==> config.mk <==
export PLATFORM = ihp-sg13g2
export DESIGN_NAME = led_pwm_sequencer
export DESIGN_NICKNAME = d
export VERILOG_FILES = /design/src/rtl/led_pwm_sequencer.sv
export SDC_FILE = /design/constraint.sdc
export NUM_CORES = 1
export LEC_CHECK = 0
export BUFFER_PORTS_ARGS = -buffer_cell sg13g2_buf_1
export CAP_MARGIN = 0
export CORE_MARGIN = 20
export CORE_UTILIZATION = 50
export CTS_BUF_LIST = sg13g2_buf_4
export CTS_CLUSTER_SIZE = 6
export DETAILED_ROUTE_END_ITERATION = 16
export PLACE_DENSITY_LB_ADDON = 0.12
export SLEW_MARGIN = 20
export SYNTH_ARGS = -nofsm -noshare
export SYNTH_HDL_FRONTEND = slang
export SYNTH_SLANG_ARGS = --single-unit
export TNS_END_PERCENT = 20
==> constraint.sdc <==
create_clock -name clk -period 2.64 [get_ports clk]
set_clock_uncertainty 0.15 [all_clocks]
set_input_delay 0.66 -clock clk [delete_from_list [all_inputs] [get_ports clk]]
set_output_delay 0.66 -clock clk [all_outputs]
set_load 0.02 [all_outputs]
==> src/rtl/led_pwm_sequencer.sv <==
// Multi-channel LED PWM sequencer: per-channel OFF / STATIC / BLINK / BREATHE brightness.
// Latency: led is registered, one clk after pwm_cnt / effective level; cfg_err one clk after the bad write.
// Backpressure: none; cfg_ready rises on the first edge after reset and stays high.
//
// Ports:
//   clk, rst_n            system clock, asynchronous active-low reset (release assumed synchronised upstream)
//   cfg_valid / cfg_ready config write handshake
//   cfg_chan              target channel index
//   cfg_mode              00 OFF, 01 STATIC, 10 BLINK, 11 BREATHE
//   cfg_duty              brightness, or breathe peak level
//   cfg_err               one-cycle pulse after a write to a channel index >= CHANNELS
//   led                   registered LED drive, polarity set by ACTIVE_LOW
module led_pwm_sequencer #(
    parameter int  CHANNELS   = 3,
    parameter int  WIDTH      = 8,
    parameter int  PRESCALE   = 48000,
    parameter int  ACTIVE_LOW = 0,
    localparam int CHAN_W     = (CHANNELS > 1) ? $clog2(CHANNELS) : 1
) (
    input  logic                clk,
    input  logic                rst_n,
    input  logic                cfg_valid,
    output logic                cfg_ready,
    input  logic [CHAN_W-1:0]   cfg_chan,
    input  logic [1:0]          cfg_mode,
    input  logic [WIDTH-1:0]    cfg_duty,
    output logic                cfg_err,
    output logic [CHANNELS-1:0] led
);

    localparam int                 PRESC_W    = (PRESCALE > 1) ? $clog2(PRESCALE) : 1;
    localparam logic [PRESC_W-1:0] PRESC_LAST = PRESC_W'(PRESCALE - 1);
    localparam logic [WIDTH-1:0]   LVL_ONE    = WIDTH'(1);
    localparam logic               LED_INV    = (ACTIVE_LOW != 0);

    typedef enum logic [1:0] {
        MODE_OFF     = 2'b00,
        MODE_STATIC  = 2'b01,
        MODE_BLINK   = 2'b10,
        MODE_BREATHE = 2'b11
    } mode_e;

    // Per-channel state
    mode_e            r_mode     [CHANNELS];
    logic [WIDTH-1:0] r_duty     [CHANNELS];
    logic [WIDTH-1:0] r_level    [CHANNELS];
    logic             r_dir_up   [CHANNELS];
    logic             r_blink_ph [CHANNELS];

    // Shared timebase: PWM edges of all channels are phase-aligned
    logic [PRESC_W-1:0]  r_presc;
    logic [WIDTH-1:0]    r_pwm_cnt;
    logic                r_cfg_ready;
    logic                r_cfg_err;
    logic [CHANNELS-1:0] r_led;

    mode_e            w_mode_nxt     [CHANNELS];
    logic [WIDTH-1:0] w_duty_nxt     [CHANNELS];
    logic [WIDTH-1:0] w_level_nxt    [CHANNELS];
    logic             w_dir_up_nxt   [CHANNELS];
    logic             w_blink_ph_nxt [CHANNELS];
    logic [WIDTH-1:0] w_eff          [CHANNELS];
    logic [CHANNELS-1:0] w_on;

    logic w_tick;
    logic w_xfer;
    logic w_chan_bad;

    assign w_tick     = (r_presc == PRESC_LAST);
    assign w_xfer     = cfg_valid && r_cfg_ready;
    assign w_chan_bad = (32'(cfg_chan) >= 32'(CHANNELS));

    assign cfg_ready = r_cfg_ready;
    assign cfg_err   = r_cfg_err;
    assign led       = r_led;

    // Effective level and raw PWM compare. eff==0 never lights; eff==max lights all but one slot.
    always_comb begin
        w_on = '0;
        for (int ch = 0; ch < CHANNELS; ch++) begin
            w_eff[ch] = '0;
            case (r_mode[ch])
                MODE_STATIC:  w_eff[ch] = r_duty[ch];
                MODE_BLINK:   w_eff[ch] = r_blink_ph[ch] ? r_duty[ch] : '0;
                MODE_BREATHE: w_eff[ch] = r_level[ch];
                default:      w_eff[ch] = '0;
            endcase
            w_on[ch] = (r_pwm_cnt < w_eff[ch]);
        end
    end

    // Channel next-state. A config write to a channel overrides a coincident tick on that channel.
    always_comb begin
        for (int ch = 0; ch < CHANNELS; ch++) begin
            w_mode_nxt[ch]     = r_mode[ch];
            w_duty_nxt[ch]     = r_duty[ch];
            w_level_nxt[ch]    = r_level[ch];
            w_dir_up_nxt[ch]   = r_dir_up[ch];
            w_blink_ph_nxt[ch] = r_blink_ph[ch];

            if (w_xfer && !w_chan_bad && (cfg_chan == CHAN_W'(ch))) begin
                w_mode_nxt[ch]     = mode_e'(cfg_mode);
                w_duty_nxt[ch]     = cfg_duty;
                w_level_nxt[ch]    = '0;
                w_dir_up_nxt[ch]   = 1'b1;
                w_blink_ph_nxt[ch] = 1'b1;
            end else if (w_tick) begin
                case (r_mode[ch])
                    MODE_BLINK: w_blink_ph_nxt[ch] = ~r_blink_ph[ch];
                    MODE_BREATHE: begin
                        if (r_duty[ch] == '0) begin
                            w_level_nxt[ch]  = '0;
                            w_dir_up_nxt[ch] = 1'b1;
                        end else if (r_dir_up[ch]) begin
                            // Saturating ramp: turn around on the step that lands on the peak
                            if (r_level[ch] < r_duty[ch]) begin
                                w_level_nxt[ch] = r_level[ch] + LVL_ONE;
                                if ((r_level[ch] + LVL_ONE) == r_duty[ch]) begin
                                    w_dir_up_nxt[ch] = 1'b0;
                                end
                            end else begin
                                w_dir_up_nxt[ch] = 1'b0;
                            end
                        end else begin
                            if (r_level[ch] != '0) begin
                                w_level_nxt[ch] = r_level[ch] - LVL_ONE;
                            end
                            if (r_level[ch] <= LVL_ONE) begin
                                w_dir_up_nxt[ch] = 1'b1;
                            end
                        end
                    end
                    default: ;
                endcase
            end
        end
    end

    always_ff @(posedge clk or negedge rst_n) begin
        if (!rst_n) begin
            for (int ch = 0; ch < CHANNELS; ch++) begin
                r_mode[ch]     <= MODE_OFF;
                r_duty[ch]     <= '0;
                r_level[ch]    <= '0;
                r_dir_up[ch]   <= 1'b1;
                r_blink_ph[ch] <= 1'b1;
            end
            r_presc     <= '0;
            r_pwm_cnt   <= '0;
            r_cfg_ready <= 1'b0;
            r_cfg_err   <= 1'b0;
            r_led       <= {CHANNELS{LED_INV}};
        end else begin
            for (int ch = 0; ch < CHANNELS; ch++) begin
                r_mode[ch]     <= w_mode_nxt[ch];
                r_duty[ch]     <= w_duty_nxt[ch];
                r_level[ch]    <= w_level_nxt[ch];
                r_dir_up[ch]   <= w_dir_up_nxt[ch];
                r_blink_ph[ch] <= w_blink_ph_nxt[ch];
            end
            r_presc     <= w_tick ? '0 : (r_presc + PRESC_W'(1));
            r_pwm_cnt   <= r_pwm_cnt + LVL_ONE;
            r_cfg_ready <= 1'b1;
            r_cfg_err   <= w_xfer && w_chan_bad;
            r_led       <= w_on ^ {CHANNELS{LED_INV}};
        end
    end

endmodule

Word level (Yosys, flattened, before mapping)

Cells that the tools add are included.

Add/subtract/negate cells: 8
Magnitude comparators: 10
Eq/ne operators: 18
Mux-type cells: 61
Bitwise logic cells: 3
Reduce and logical (&&, ||, !) cells: 35

Operator list:

| cell                  | count |
|---|---|
| $mux 8                | 24 |
| $pmux 8 s3            | 3 |
| $lt 8x8->1            | 6 |
| $mux 1                | 33 |
| $add 8x1->8 const B   | 4 |
| $eq 8x8->1            | 3 |
| $le 8x1->1 const B    | 3 |
| $logic_not 8->1       | 3 |
| $reduce_bool 8->1     | 3 |
| $sub 8x1->8 const B   | 3 |
| $reduce_bool 2->1     | 9 |
| $add 16x1->16 const B | 1 |
| $eq 16x16->1 const B  | 1 |
| $mux 16               | 1 |
| $eq 2x2->1 const B    | 7 |
| $ne 4x1->1 const B    | 3 |
| $reduce_and 2->1      | 6 |
| $reduce_and 4->1      | 3 |
| $reduce_bool 4->1     | 3 |
| $eq 2x1->1 const B    | 4 |
| $logic_and 1x1->1     | 6 |
| $not 1->1             | 3 |
| $ge 2x2->1 const B    | 1 |
| $logic_not 2->1       | 1 |
| $logic_not 1->1       | 1 |

Register bits after elaboration: 89
Output and inout port bits: 5
Word-level logic and storage cells: 155

Logic depth before layout (Yosys ltp)

Gate-level depths: netlist of the first run.

Depth after elaboration: 9
Depth in mapped cells: 12
Gate-level depth less buffers: 8

Worst setup path before layout of the first run

Ideal clock, no wire load.

Path kind: input -> register
Start point: input cfg_valid
End point: register r_level[19] in the netlist's numbering
Library setup time: 0.127 ns
Arrival time: 1.805 ns
Slack: 0.558 ns
Cell stages on the path: 12
Buffers on the path: 4
Cell sequence: nand2_1 nor3_1 buf_4 a21o_1 buf_8 a21oi_1 a21o_1 or2_1 buf_8 or2_1 buf_4 o21ai_1

Longest elaborated chain between the ends: 5
Elaborated cells on any way between the ends: 9
Classes of those cells: eq/ne: 1; mux: 1; reduce/logical: 7

Ends and longest elaborated chain:

| element                                      | line | RTL |
|---|---|---|
| start: declaration                           | 22   | `input logic cfg_valid,` |
| $logic_and 1x1->1 *                          | 70   | `assign w_xfer = cfg_valid && r_cfg_ready;` |
| $logic_and 1x1->1 * (2 in series)            | 101  | `if (w_xfer && !w_chan_bad && (cfg_chan == CHAN_W'(ch))) begin` |
| $ne 4x1->1 (no line) (tied with other cells) | --   |  |
| $reduce_and 4->1 (no line)                   | --   |  |
| end signal: indexed assignment               | 157  | `r_level[ch] <= w_level_nxt[ch];` |
| end: declaration                             | 46   | `logic [WIDTH-1:0] r_level [CHANNELS];` |

Every way passes the cells marked *; elsewhere a longest branch is shown, timed or not.
A chain may end at the register's enable or synchronous reset.

Worst setup path after layout of the first run

Start point: register r_level[1] in the netlist's numbering
End point: register r_level[5] in the netlist's numbering

Longest elaborated chain between the ends: 7
Elaborated cells on any way between the ends: 14
Classes of those cells: add/sub: 2; order compare: 1; eq/ne: 1; mux: 7; reduce/logical: 3

Ends and longest elaborated chain:

| element                                    | line     | RTL |
|---|---|---|
| $sub 8x1->8 or $add 8x1->8 (tied branches) | 126, 117 |  |
| $mux 8 (on tied branches)                  | 125, 116 |  |
| $mux 8                                     | 114      | `end else if (r_dir_up[ch]) begin` |
| $mux 8                                     | 111      | `if (r_duty[ch] == '0) begin` |
| $mux 8                                     | 108      | `case (r_mode[ch])` |
| $mux 8                                     | 107      | `end else if (w_tick) begin` |
| $mux 8                                     | 101      |  |

Parallel ways exist; a longest one is shown, timed or not. The select of a mux whose other input is x is not followed.

==> run metrics, run 1 <==
worst skew pair latency=0.30 ns; total CTS buffers=17; Post-synth top flop=dfrbpq_1; max-fanout violation count=1; first-pass GRT wire length=37,450 microns; Starting Density=51.26%; Synth area leaders=dfrbpq_1 (37%), o21ai_1 (7.7%), nand2_1 (5.0%); number of synthesized register bits=89; sequential share of the synthesized area=36.51%; Post-Syn Area per Cell=13.70 sq um; failing checks=fanout limit; die height=194.5 microns; I/O pin total=20; GPL Wtd Cong=0.5007; Syn Inst Count=872; drt drc=0; DR iter-0 viols=433; H-tree depth=4; Root Driver=buf_4; crit path time final=2.090 ns; Tightest Hold Check Type=flop to flop; CP Data Arrival Time=2.11 ns; Max-Cap Viols=0; total clock sinks=89; Syn. warnings=1; top cells by count, synth=o21ai_1 (101), dfrbpq_1 (89), nand2_1 (82); routed vias/inst=6.865; largest fanout on the critical path=8; Tapcells=0; Logic pwr share=27.8%; final setup fails=0; FP Rows=40; slew margin rel.=84.78%; startpoint types=flop; GR Overflow Total=0; worst slew pin tran=0.3817 ns; Slew Viols, Final=0; Sw Pwr=1.117 mW; antenna violations before repair=0; Die ar.=37,850 sq um; vias=6,199; pre-CTS setup slack=0.3242 ns; internal power=2.735 mW; Critical Path Start=r_level[1]; ratio of cells with drive above 1 in the final layout=2.769%; DP HPWL=17,670 microns; NumNets Final=913; Post-Syn Area=11,940 sq um; total wire length=22,920 microns; setup_tns=0 ns; Net Sw Frac=28.98%; Clock power frac=14.3%; vias in the first global route=6,073; post-CTS setup buffer count=0; # diodes=0; Pre-antenna DRT Iters=4; sequential share of power=57.9%; Synth top area share=36.51%; top-count cell post-synth=o21ai_1; hold_sp=r_presc[3]; synth unique cells=37; CTS Hold Bufs=0; Post-DRT Antenna Nets=0; Critical Path End Type=flop; CP Data Required Time=2.66 ns; FMAX=478.4 MHz; cts repair resizes=0; Fin. Hold Viols=0; IO buf count=19; All-Layer GR Usage=8.154%; status=finished, violations left; pin count of the biggest net entering global routing=17; Max VDD drop=5.729 mV; post-DR wirelength/cell=25.38 microns; CTS Buffer Depth=2; RSZ-0062 raised after global routing=no; CTS tree=done; Die Span X=194.5 microns; Core Box Area=23,300 sq um; clock-pin slew on the worst setup and hold paths=0.05 ns; Area Overhead vs Synth=1.687%; Synth area leader=dfrbpq_1; Leak=743.3 nW; Mapped Nets=887; P per Cell Area=317.2 nW/um^2; crit share post-route=79.18%; RR Startpoint=r_level[1]; crit path kind=flop to flop; min setup slack post-route=0.5495 ns
-- cells by family after synthesis --
family          share of synthesized area [%]
simple gates                            27.58
flops                                   36.51
mux                                     4.118
xor+xnor                                4.862
compound gates                          18.37
buf+inv                                 8.494
other cells                           0.06078
-- worst max-delay path: stages (launching register included) --
cell and delay, ns:
dfrbpq_1 0.25, buf_1 0.17, or2_1 0.16, o21ai_1 0.11, nand4_1 0.16, a221oi_1 0.32, a21oi_2 0.10, or3_1 0.17
buf_1 0.15, o21ai_1 0.15, o21ai_1 0.08
-- power by group through the flow --
stage | Combinational, mW | Clock [mW] | Sequential, mW
floorplan | 0.922 | 0 | 2.13
global placement | 1.02 | 0 | 2.25
detailed placement | 1.05 | 0 | 2.25
CTS | 1.06 | 0.568 | 2.23
global route | 1.19 | 0.623 | 2.25
finish | 1.07 | 0.551 | 2.23
-- flip-flops by register name (all words and copies together) (netlist names) --
register and cells:
r_dir_up 3, led 3, r_level 24, r_mode 6, r_duty 24, cfg_ready 1, r_presc 16, cfg_err 1
r_blink_ph 3, r_pwm_cnt 8
-- final timing paths --
check	end	slack, ns	cells after the start
worst max-delay path	r_level[5]	0.55	10
worst min-delay path	r_presc[3]	0.14	1
worst max register to register	r_level[5]	0.55	10
worst min register to register	r_presc[3]	0.14	1
max in group asynchronous	r_presc[10]	1.15	4
min in group asynchronous	r_level[21]	0.52	1
-- stage by stage --
step	hold slack, ns	cells	util [%]	cell area, sq um	total power [mW]
2_1_floorplan	0.1090	872	-	11940	3.049
3_3_place_gp	0.1198	879	50.90	11860	3.271
3_5_place_dp	0.1316	879	50.90	11860	3.304
4_1_cts	0.1480	903	52.13	12140	3.857
5_1_grt	0.1590	903	52.13	12140	4.070
6_report	0.1430	903	52.13	12140	3.853
-- final cells by class --
| cell class | count | area (sq um) |
|---|---|---|
| multi-input cells | 650 | 6561 |
| clock buffers | 17 | 246.8 |
| tie cells | 1 | 7.258 |
| fillers | 1353 | 11150 |
| repair buffers | 96 | 696.7 |
| flip-flops and latches | 89 | 4360 |
| inverters | 43 | 234.1 |
| clock inverters | 7 | 38.10 |
-- layout by cell type (no fill, tap or decap), types with 2 or more instances in the layout --
| master | count |
|---|---|
| a21oi_1 | 46 |
| xor2_1 | 16 |
| nor4_2 | 2 |
| o21ai_1 | 101 |
| nor2_1 | 61 |
| and4_1 | 9 |
| nor4_1 | 19 |
| or2_1 | 28 |
| buf_1 | 96 |
| a22oi_1 | 33 |
| nor2b_1 | 29 |
| or4_1 | 5 |
| nor3_1 | 38 |
| nand2b_1 | 19 |
| xnor2_1 | 24 |
| nand3_1 | 36 |
| dfrbpq_1 | 89 |
| nand2_1 | 82 |
| inv_1 | 50 |
| nand4_1 | 8 |
| a221oi_1 | 24 |
| and2_1 | 11 |
| and3_1 | 6 |
| a21o_1 | 11 |
| buf_4 | 17 |
| nand3b_1 | 7 |
| or3_1 | 3 |
| mux2_1 | 26 |
-- metal layers --
metal / GRT usage (%) / wire length [microns] / vias to the layer above
Metal1: - / - / 3158
Metal2: 20.70 / 12030 / 2845
Metal3: 12.70 / 10060 / 196
Metal4: 0.1279 / 829 / 0
Metal5: 0 / 0 / -
Power figures use the tool's default switching activity.
==> inputs of run 2 (changes only) <==
--- a/config.mk
+++ b/config.mk
@@ -5,6 +5,7 @@
 export SDC_FILE = /design/constraint.sdc
 export NUM_CORES = 1
 export LEC_CHECK = 0
+export ABC_AREA = 1
 export BUFFER_PORTS_ARGS = -buffer_cell sg13g2_buf_1
 export CAP_MARGIN = 0
 export CORE_MARGIN = 20
==> constraint.sdc (replaced) <==
create_clock -name clk -period 2.2 [get_ports clk]
set_clock_uncertainty 0.15 [all_clocks]
set_input_delay 0.55 -clock clk [delete_from_list [all_inputs] [get_ports clk]]
set_output_delay 0.55 -clock clk [all_outputs]
set_load 0.02 [all_outputs]
==> run metrics, run 2 <==
drt drc=0 (unchanged); Critical Path End Type=flop (unchanged); fin util=54.22% (was 52.13%); crit path kind=flop to flop (unchanged); GR Overflow Total=0 (unchanged); Max VDD drop=16.41 mV (was 5.729 mV); pre-CTS setup slack=0.3166 ns (was 0.3242 ns); Syn. warnings=1 (unchanged); Leak=615.0 nW (was 743.3 nW); largest fanout on the critical path=8 (unchanged); Max-Cap Viols=0 (unchanged); largest registers=r_duty: 24 flops, r_level: 24 flops, r_presc: 16 flops (unchanged); Logic pwr share=28.3% (was 27.8%); post-DR wirelength/cell=22.31 microns (was 25.38 microns); setup_tns=0 ns (unchanged); Final Total Pwr=4.808 mW (was 3.853 mW); total CTS buffers=17 (unchanged); internal power=3.333 mW (was 2.735 mW); Area Overhead vs Synth=4.003% (was 1.687%); status=finished, violations left (unchanged); min setup slack post-route=0.3268 ns (was 0.5495 ns); storage element area=4360 sq um (unchanged); sequential share of power=58.1% (was 57.9%); IO buf count=19 (unchanged); post-CTS setup buffer count=0 (unchanged); sequential share of the synthesized area=41.12% (was 36.51%); slew margin rel.=83.57% (was 84.78%); Post-Syn Area=10,610 sq um (was 11,940 sq um); first-pass GRT wire length=31,870 microns (was 37,450 microns); worst slew pin tran=0.4119 ns (was 0.3817 ns); top cells by count, synth=nand2_1 (230), inv_1 (111), dfrbpq_1 (89) (was o21ai_1 (101), dfrbpq_1 (89), nand2_1 (82)); Starting Density=52.14% (was 51.26%); Slew Viols, Final=0 (unchanged); die height=185.6 microns (was 194.5 microns); FP Rows=37 (was 40); Synth area leader=dfrbpq_1 (unchanged); RSZ-0062 raised after global routing=no (unchanged); top-count cell post-synth=nand2_1 (was o21ai_1); Critical Path Start=r_presc[0] (was r_level[1]); total clock sinks=89 (unchanged); Core Box Area=20,340 sq um (was 23,300 sq um); vias=5,414 (was 6,199); most common cell after layout, fill and taps aside=nand2_1 (was o21ai_1); ratio of cells with drive above 1 in the final layout=4.767% (was 2.769%); cts repair resizes=0 (unchanged); GPL Wtd Cong=0.4943 (was 0.5007); total wire length=19,660 microns (was 22,920 microns); Sw Pwr=1.475 mW (was 1.117 mW); P per Cell Area=436.0 nW/um^2 (was 317.2 nW/um^2); CTS Hold Bufs=0 (unchanged); CP Data Arrival Time=1.91 ns (was 2.11 ns); Syn Inst Count=834 (was 872); hold_sp=r_pwm_cnt[7] (was r_presc[3]); All-Layer GR Usage=8.037% (was 8.154%); Die ar.=34,460 sq um (was 37,850 sq um); antenna violations before repair=0 (unchanged); # diodes=0 (unchanged); Tapcells=0 (unchanged); Clock power frac=13.6% (was 14.3%); Post-DRT Antenna Nets=0 (unchanged); CTS Buffer Depth=2 (unchanged); FMAX=533.9 MHz (was 478.4 MHz); synth unique cells=29 (was 37); vias in the first global route=5,202 (was 6,073); RR Startpoint=r_presc[0] (was r_level[1]); I/O pin total=20 (unchanged); commonest cells after routing, fill and taps aside=nand2_1 (230), inv_1 (118), dfrbpq_1 (89) (was o21ai_1 (101), buf_1 (96), dfrbpq_1 (89)); startpoint types=flop (unchanged); footprint of the multi-input gates=5302 sq um (was 6561 sq um); max-fanout violation count=1 (unchanged); Fin. Hold Viols=0 (unchanged); clock-pin slew on the worst setup and hold paths=0.05 ns (about the same); routed vias/inst=6.145 (was 6.865); DP HPWL=15,690 microns (was 17,670 microns); Synth area leaders=dfrbpq_1 (41%), nand2_1 (16%), o21ai_1 (5.7%) (was dfrbpq_1 (37%), o21ai_1 (7.7%), nand2_1 (5.0%)); Synth top area share=41.12% (was 36.51%); Die Span X=185.6 microns (was 194.5 microns); failing checks=fanout limit (unchanged); number of synthesized register bits=89 (unchanged); Tightest Hold Check Type=flop to flop (unchanged); DR iter-0 viols=310 (was 433); crit path time final=1.873 ns (was 2.090 ns); Root Driver=buf_4 (unchanged); pin count of the biggest net entering global routing=17 (unchanged); Mapped Nets=849 (was 887); H-tree depth=4 (unchanged); worst skew pair latency=0.31 ns (was 0.30 ns); NumNets Final=891 (was 913); Post-synth top flop=dfrbpq_1 (unchanged); CTS tree=done (unchanged); crit share post-route=85.14% (was 79.18%); Net Sw Frac=30.67% (was 28.98%); CP Data Required Time=2.24 ns (was 2.66 ns); fill count=1,218 (was 1,353); final setup fails=0 (unchanged); Pre-antenna DRT Iters=4 (unchanged); Post-Syn Area per Cell=12.72 sq um (was 13.70 sq um)
==> run 2: cell types whose count changed after synthesis, moves of 21 or more <==
cell,change
or2_1,-28
nand2_1,+148
o21ai_1,-34
nor3_1,-25
nor2b_1,-21
inv_1,+68
mux2_1,-26
buf_1,-35
==> run 2: kinds of logic after synthesis <==
group | Yosys count | share of synthesized area (%)
simple gates | 400 | 29.89
buf+inv | 151 | 8.829
compound gates | 147 | 13.80
flops | 89 | 41.12
xor+xnor | 46 | 6.297
other cells | 1 | 0.06844
==> run 2: final timing paths <==
kind	cells past startpoint	to	slack, ns
worst max-delay path	10	r_level[0]	0.33
worst min-delay path	1	r_pwm_cnt[7]	0.13
worst max register to register	10	r_level[0]	0.33
worst min register to register	1	r_pwm_cnt[7]	0.13
max in group asynchronous	3	r_blink_ph[1]	1.01
min in group asynchronous	1	r_level[5]	0.42
==> run 2: layout make-up <==
class | instances | area share, %
sequential | 89 | 39.53
clock buffer | 17 | 2.237
multi-input combinational | 593 | 48.07
timing repair buffer | 59 | 4.014
tie | 1 | 0.06580
clock inverter | 7 | 0.3455
inverter | 115 | 5.741
==> run 2: per-stage QoR <==
step,instance area (sq um),std cells,hold WS [ns]
floorplan,10610,834,0.1087
CTS,11030,881,0.1386
detailed placement,10740,857,0.1253
global placement,10740,857,0.1192
global route,11030,881,0.1501
finish,11030,881,0.1334
==> run 2: critical path, stage by stage (launching register included) <==
cell and delay (ns):
dfrbpq_1 0.22, nand3_1 0.16, nor2b_2 0.11, nand3_1 0.16
nor2b_2 0.13, nand2_2 0.12, o21ai_1 0.26, buf_1 0.20
nand2_2 0.15, nand2_1 0.06, nand2_1 0.04
==> run 2: power by group through the flow <==
| stage | sequential (mW) | combinational, mW | clock (mW) |
|---|---|---|---|
| 2_1_floorplan | 2.65 | 1.18 | 0 |
| 4_1_cts | 2.79 | 1.34 | 0.677 |
| 3_3_place_gp | 2.82 | 1.32 | 0 |
| 3_5_place_dp | 2.82 | 1.34 | 0 |
| 6_report | 2.79 | 1.36 | 0.655 |
| 5_1_grt | 2.83 | 1.53 | 0.740 |
==> run 2: routing by layer <==
layer	track usage [%]	wire (microns)	vias up	part of all wire, %
Metal3	12.77	8696	145	44
Metal2	20.11	10030	2420	51
Metal1	-	-	2849	-
Metal5	0	0	-	0
Metal4	0.09195	932	0	4.7
==> inputs of run 3 (changes only) <==
--- a/config.mk
+++ b/config.mk
@@ -7,13 +7,14 @@
 export LEC_CHECK = 0
 export ABC_AREA = 1
 export BUFFER_PORTS_ARGS = -buffer_cell sg13g2_buf_1
-export CAP_MARGIN = 0
+export CAP_MARGIN = 10
 export CORE_MARGIN = 20
 export CORE_UTILIZATION = 50
 export CTS_BUF_LIST = sg13g2_buf_4
 export CTS_CLUSTER_SIZE = 6
 export DETAILED_ROUTE_END_ITERATION = 16
 export PLACE_DENSITY_LB_ADDON = 0.12
+export RECOVER_POWER = 25
 export SLEW_MARGIN = 20
 export SYNTH_ARGS = -nofsm -noshare
 export SYNTH_HDL_FRONTEND = slang
==> run metrics, run 3 (same netlist as run 2, synthesis figures left out) <==
clock-pin slew on the worst setup and hold paths=0.05 ns (about the same); storage element area=4360 sq um (unchanged); CTS Hold Bufs=0 (unchanged); routed vias/inst=6.157 (was 6.145); crit path kind=flop to flop (unchanged); Tightest Hold Check Type=flop to flop (unchanged); FP Rows=37 (unchanged); # diodes=0 (unchanged); Register-to-Register Path Depth=10 (unchanged); drt drc=0 (unchanged); Max VDD drop=16.45 mV (was 16.41 mV); startpoint types=flop (unchanged); CTS Buffer Depth=2 (unchanged); NumNets Final=891 (unchanged); Die ar.=34,460 sq um (unchanged); post-DR wirelength/cell=22.31 microns (about the same); Area Overhead vs Synth=3.883% (was 4.003%); Die Span X=185.6 microns (unchanged); cts repair resizes=0 (unchanged); Root Driver=buf_4 (unchanged); vias in the first global route=5,202 (unchanged); worst hold stages=1 (unchanged); ratio of cells with drive above 1 in the final layout=4.313% (was 4.767%); GPL Wtd Cong=0.4943 (unchanged); Leak=614.9 nW (was 615.0 nW); CTS tree=done (unchanged); CP Data Arrival Time=1.91 ns (about the same); dpl cell area=10,740 sq um (unchanged); Critical Path End Type=flop (unchanged); worst skew pair latency=0.30 ns (was 0.31 ns); CP Data Required Time=2.23 ns (was 2.24 ns); Tapcells=0 (unchanged); H-tree depth=4 (unchanged); slew margin rel.=83.44% (was 83.57%); DR iter-0 viols=313 (was 310); post-CTS setup buffer count=0 (unchanged); vias=5,424 (was 5,414); Fin. Hold Viols=0 (unchanged); I/O pin total=20 (unchanged); total clock sinks=89 (unchanged); setup_tns=0 ns (unchanged); total CTS buffers=17 (unchanged); most common cell after layout, fill and taps aside=nand2_1 (unchanged); IO buf count=19 (unchanged); final instance area=11,020 sq um (was 11,030 sq um); failing checks=fanout limit (unchanged); Pre-antenna DRT Iters=5 (was 4); FMAX=534.2 MHz (was 533.9 MHz); die height=185.6 microns (unchanged); P per Cell Area=436.4 nW/um^2 (was 436.0 nW/um^2); All-Layer GR Usage=8.037% (unchanged); pin count of the biggest net entering global routing=17 (unchanged); Reg2Reg Setup Slack=0.33 ns (about the same); DP HPWL=15,690 microns (unchanged); Slew Viols, Final=0 (unchanged); largest fanout on the critical path=8 (unchanged); Post-DRT Antenna Nets=0 (unchanged); Starting Density=52.14% (unchanged); fill count=1,222 (was 1,218); Core Box Area=20,340 sq um (unchanged); first-pass GRT wire length=31,870 microns (unchanged); antenna violations before repair=0 (unchanged); crit path time final=1.872 ns (was 1.873 ns); worst hold slack=0.1327 ns (was 0.1334 ns); footprint of the multi-input gates=5302 sq um (unchanged); total wire length=19,660 microns (about the same); RSZ-0062 raised after global routing=no (unchanged); worst slew pin tran=0.4152 ns (was 0.4119 ns); commonest cells after routing, fill and taps aside=nand2_1 (230), inv_1 (118), dfrbpq_1 (89) (unchanged); Max-Cap Viols=0 (unchanged); max-fanout violation count=1 (unchanged); largest registers=r_duty: 24 flops, r_level: 24 flops, r_presc: 16 flops (unchanged); final setup fails=0 (unchanged); crit share post-route=85.10% (was 85.14%); GR Overflow Total=0 (unchanged); status=finished, violations left (unchanged)
==> run 3: cell types whose count changed in the layout (fill, tap and decap cells not counted) <==
cell,delta
buf_2,-3
buf_1,+4
buf_4,-1
==> run 3: worst max-delay path: stages (launching register included) <==
cell and delay [ns]:
dfrbpq_1 0.22, nand3_1 0.16, nor2b_2 0.11, nand3_1 0.16
nor2b_2 0.13, nand2_2 0.12, o21ai_1 0.26, buf_1 0.20
nand2_2 0.14, nand2_1 0.06, nand2_1 0.05
==> run 3: per-layer routing <==
metal / up-vias / track usage, % / wire [microns]
Metal1: 2849 / - / -
Metal2: 2432 / 20.11 / 10050
Metal3: 143 / 12.77 / 8696
Metal4: 0 / 0.09195 / 909
Metal5: - / 0 / 0
==> run 3: final timing paths <==
check                                end         start
min reg2reg                 r_pwm_cnt[7]  r_pwm_cnt[7]
max                           r_level[0]    r_presc[0]
max in group asynchronous  r_blink_ph[1]         rst_n
min in group asynchronous     r_level[5]         rst_n
min                         r_pwm_cnt[7]  r_pwm_cnt[7]
max reg2reg                   r_level[0]    r_presc[0]
==> run 3: final cells by class <==
cell class,instances,area share [%]
tie,1,0.06588
inverter,115,5.748
clock inverter,7,0.3459
sequential,89,39.58
timing repair buffer,59,3.903
multi-input combinational,593,48.12
clock buffer,17,2.240
==> run 3: per-stage QoR <==
stage | util (%) | setup slack [ns] | power (mW) | instances
final | 54.16 | 0.3279 | 4.807 | 881
after global routing | 54.16 | 0.07814 | 5.097 | 881
after CTS | 54.22 | 0.2982 | 4.810 | 881
after detailed placement | 52.82 | 0.3166 | 4.156 | 857
after global placement | 52.82 | 0.3707 | 4.133 | 857
after floorplan | - | 0.5562 | 3.831 | 834
==> run 3: power breakdown <==
part / total, mW / switching (mW) / internal, mW
Sequential: 2.79 / 0.261 / 2.53
Combinational: 1.36 / 0.852 / 0.507
Clock: 0.654 / 0.362 / 0.291
Total: 4.81 / 1.48 / 3.33
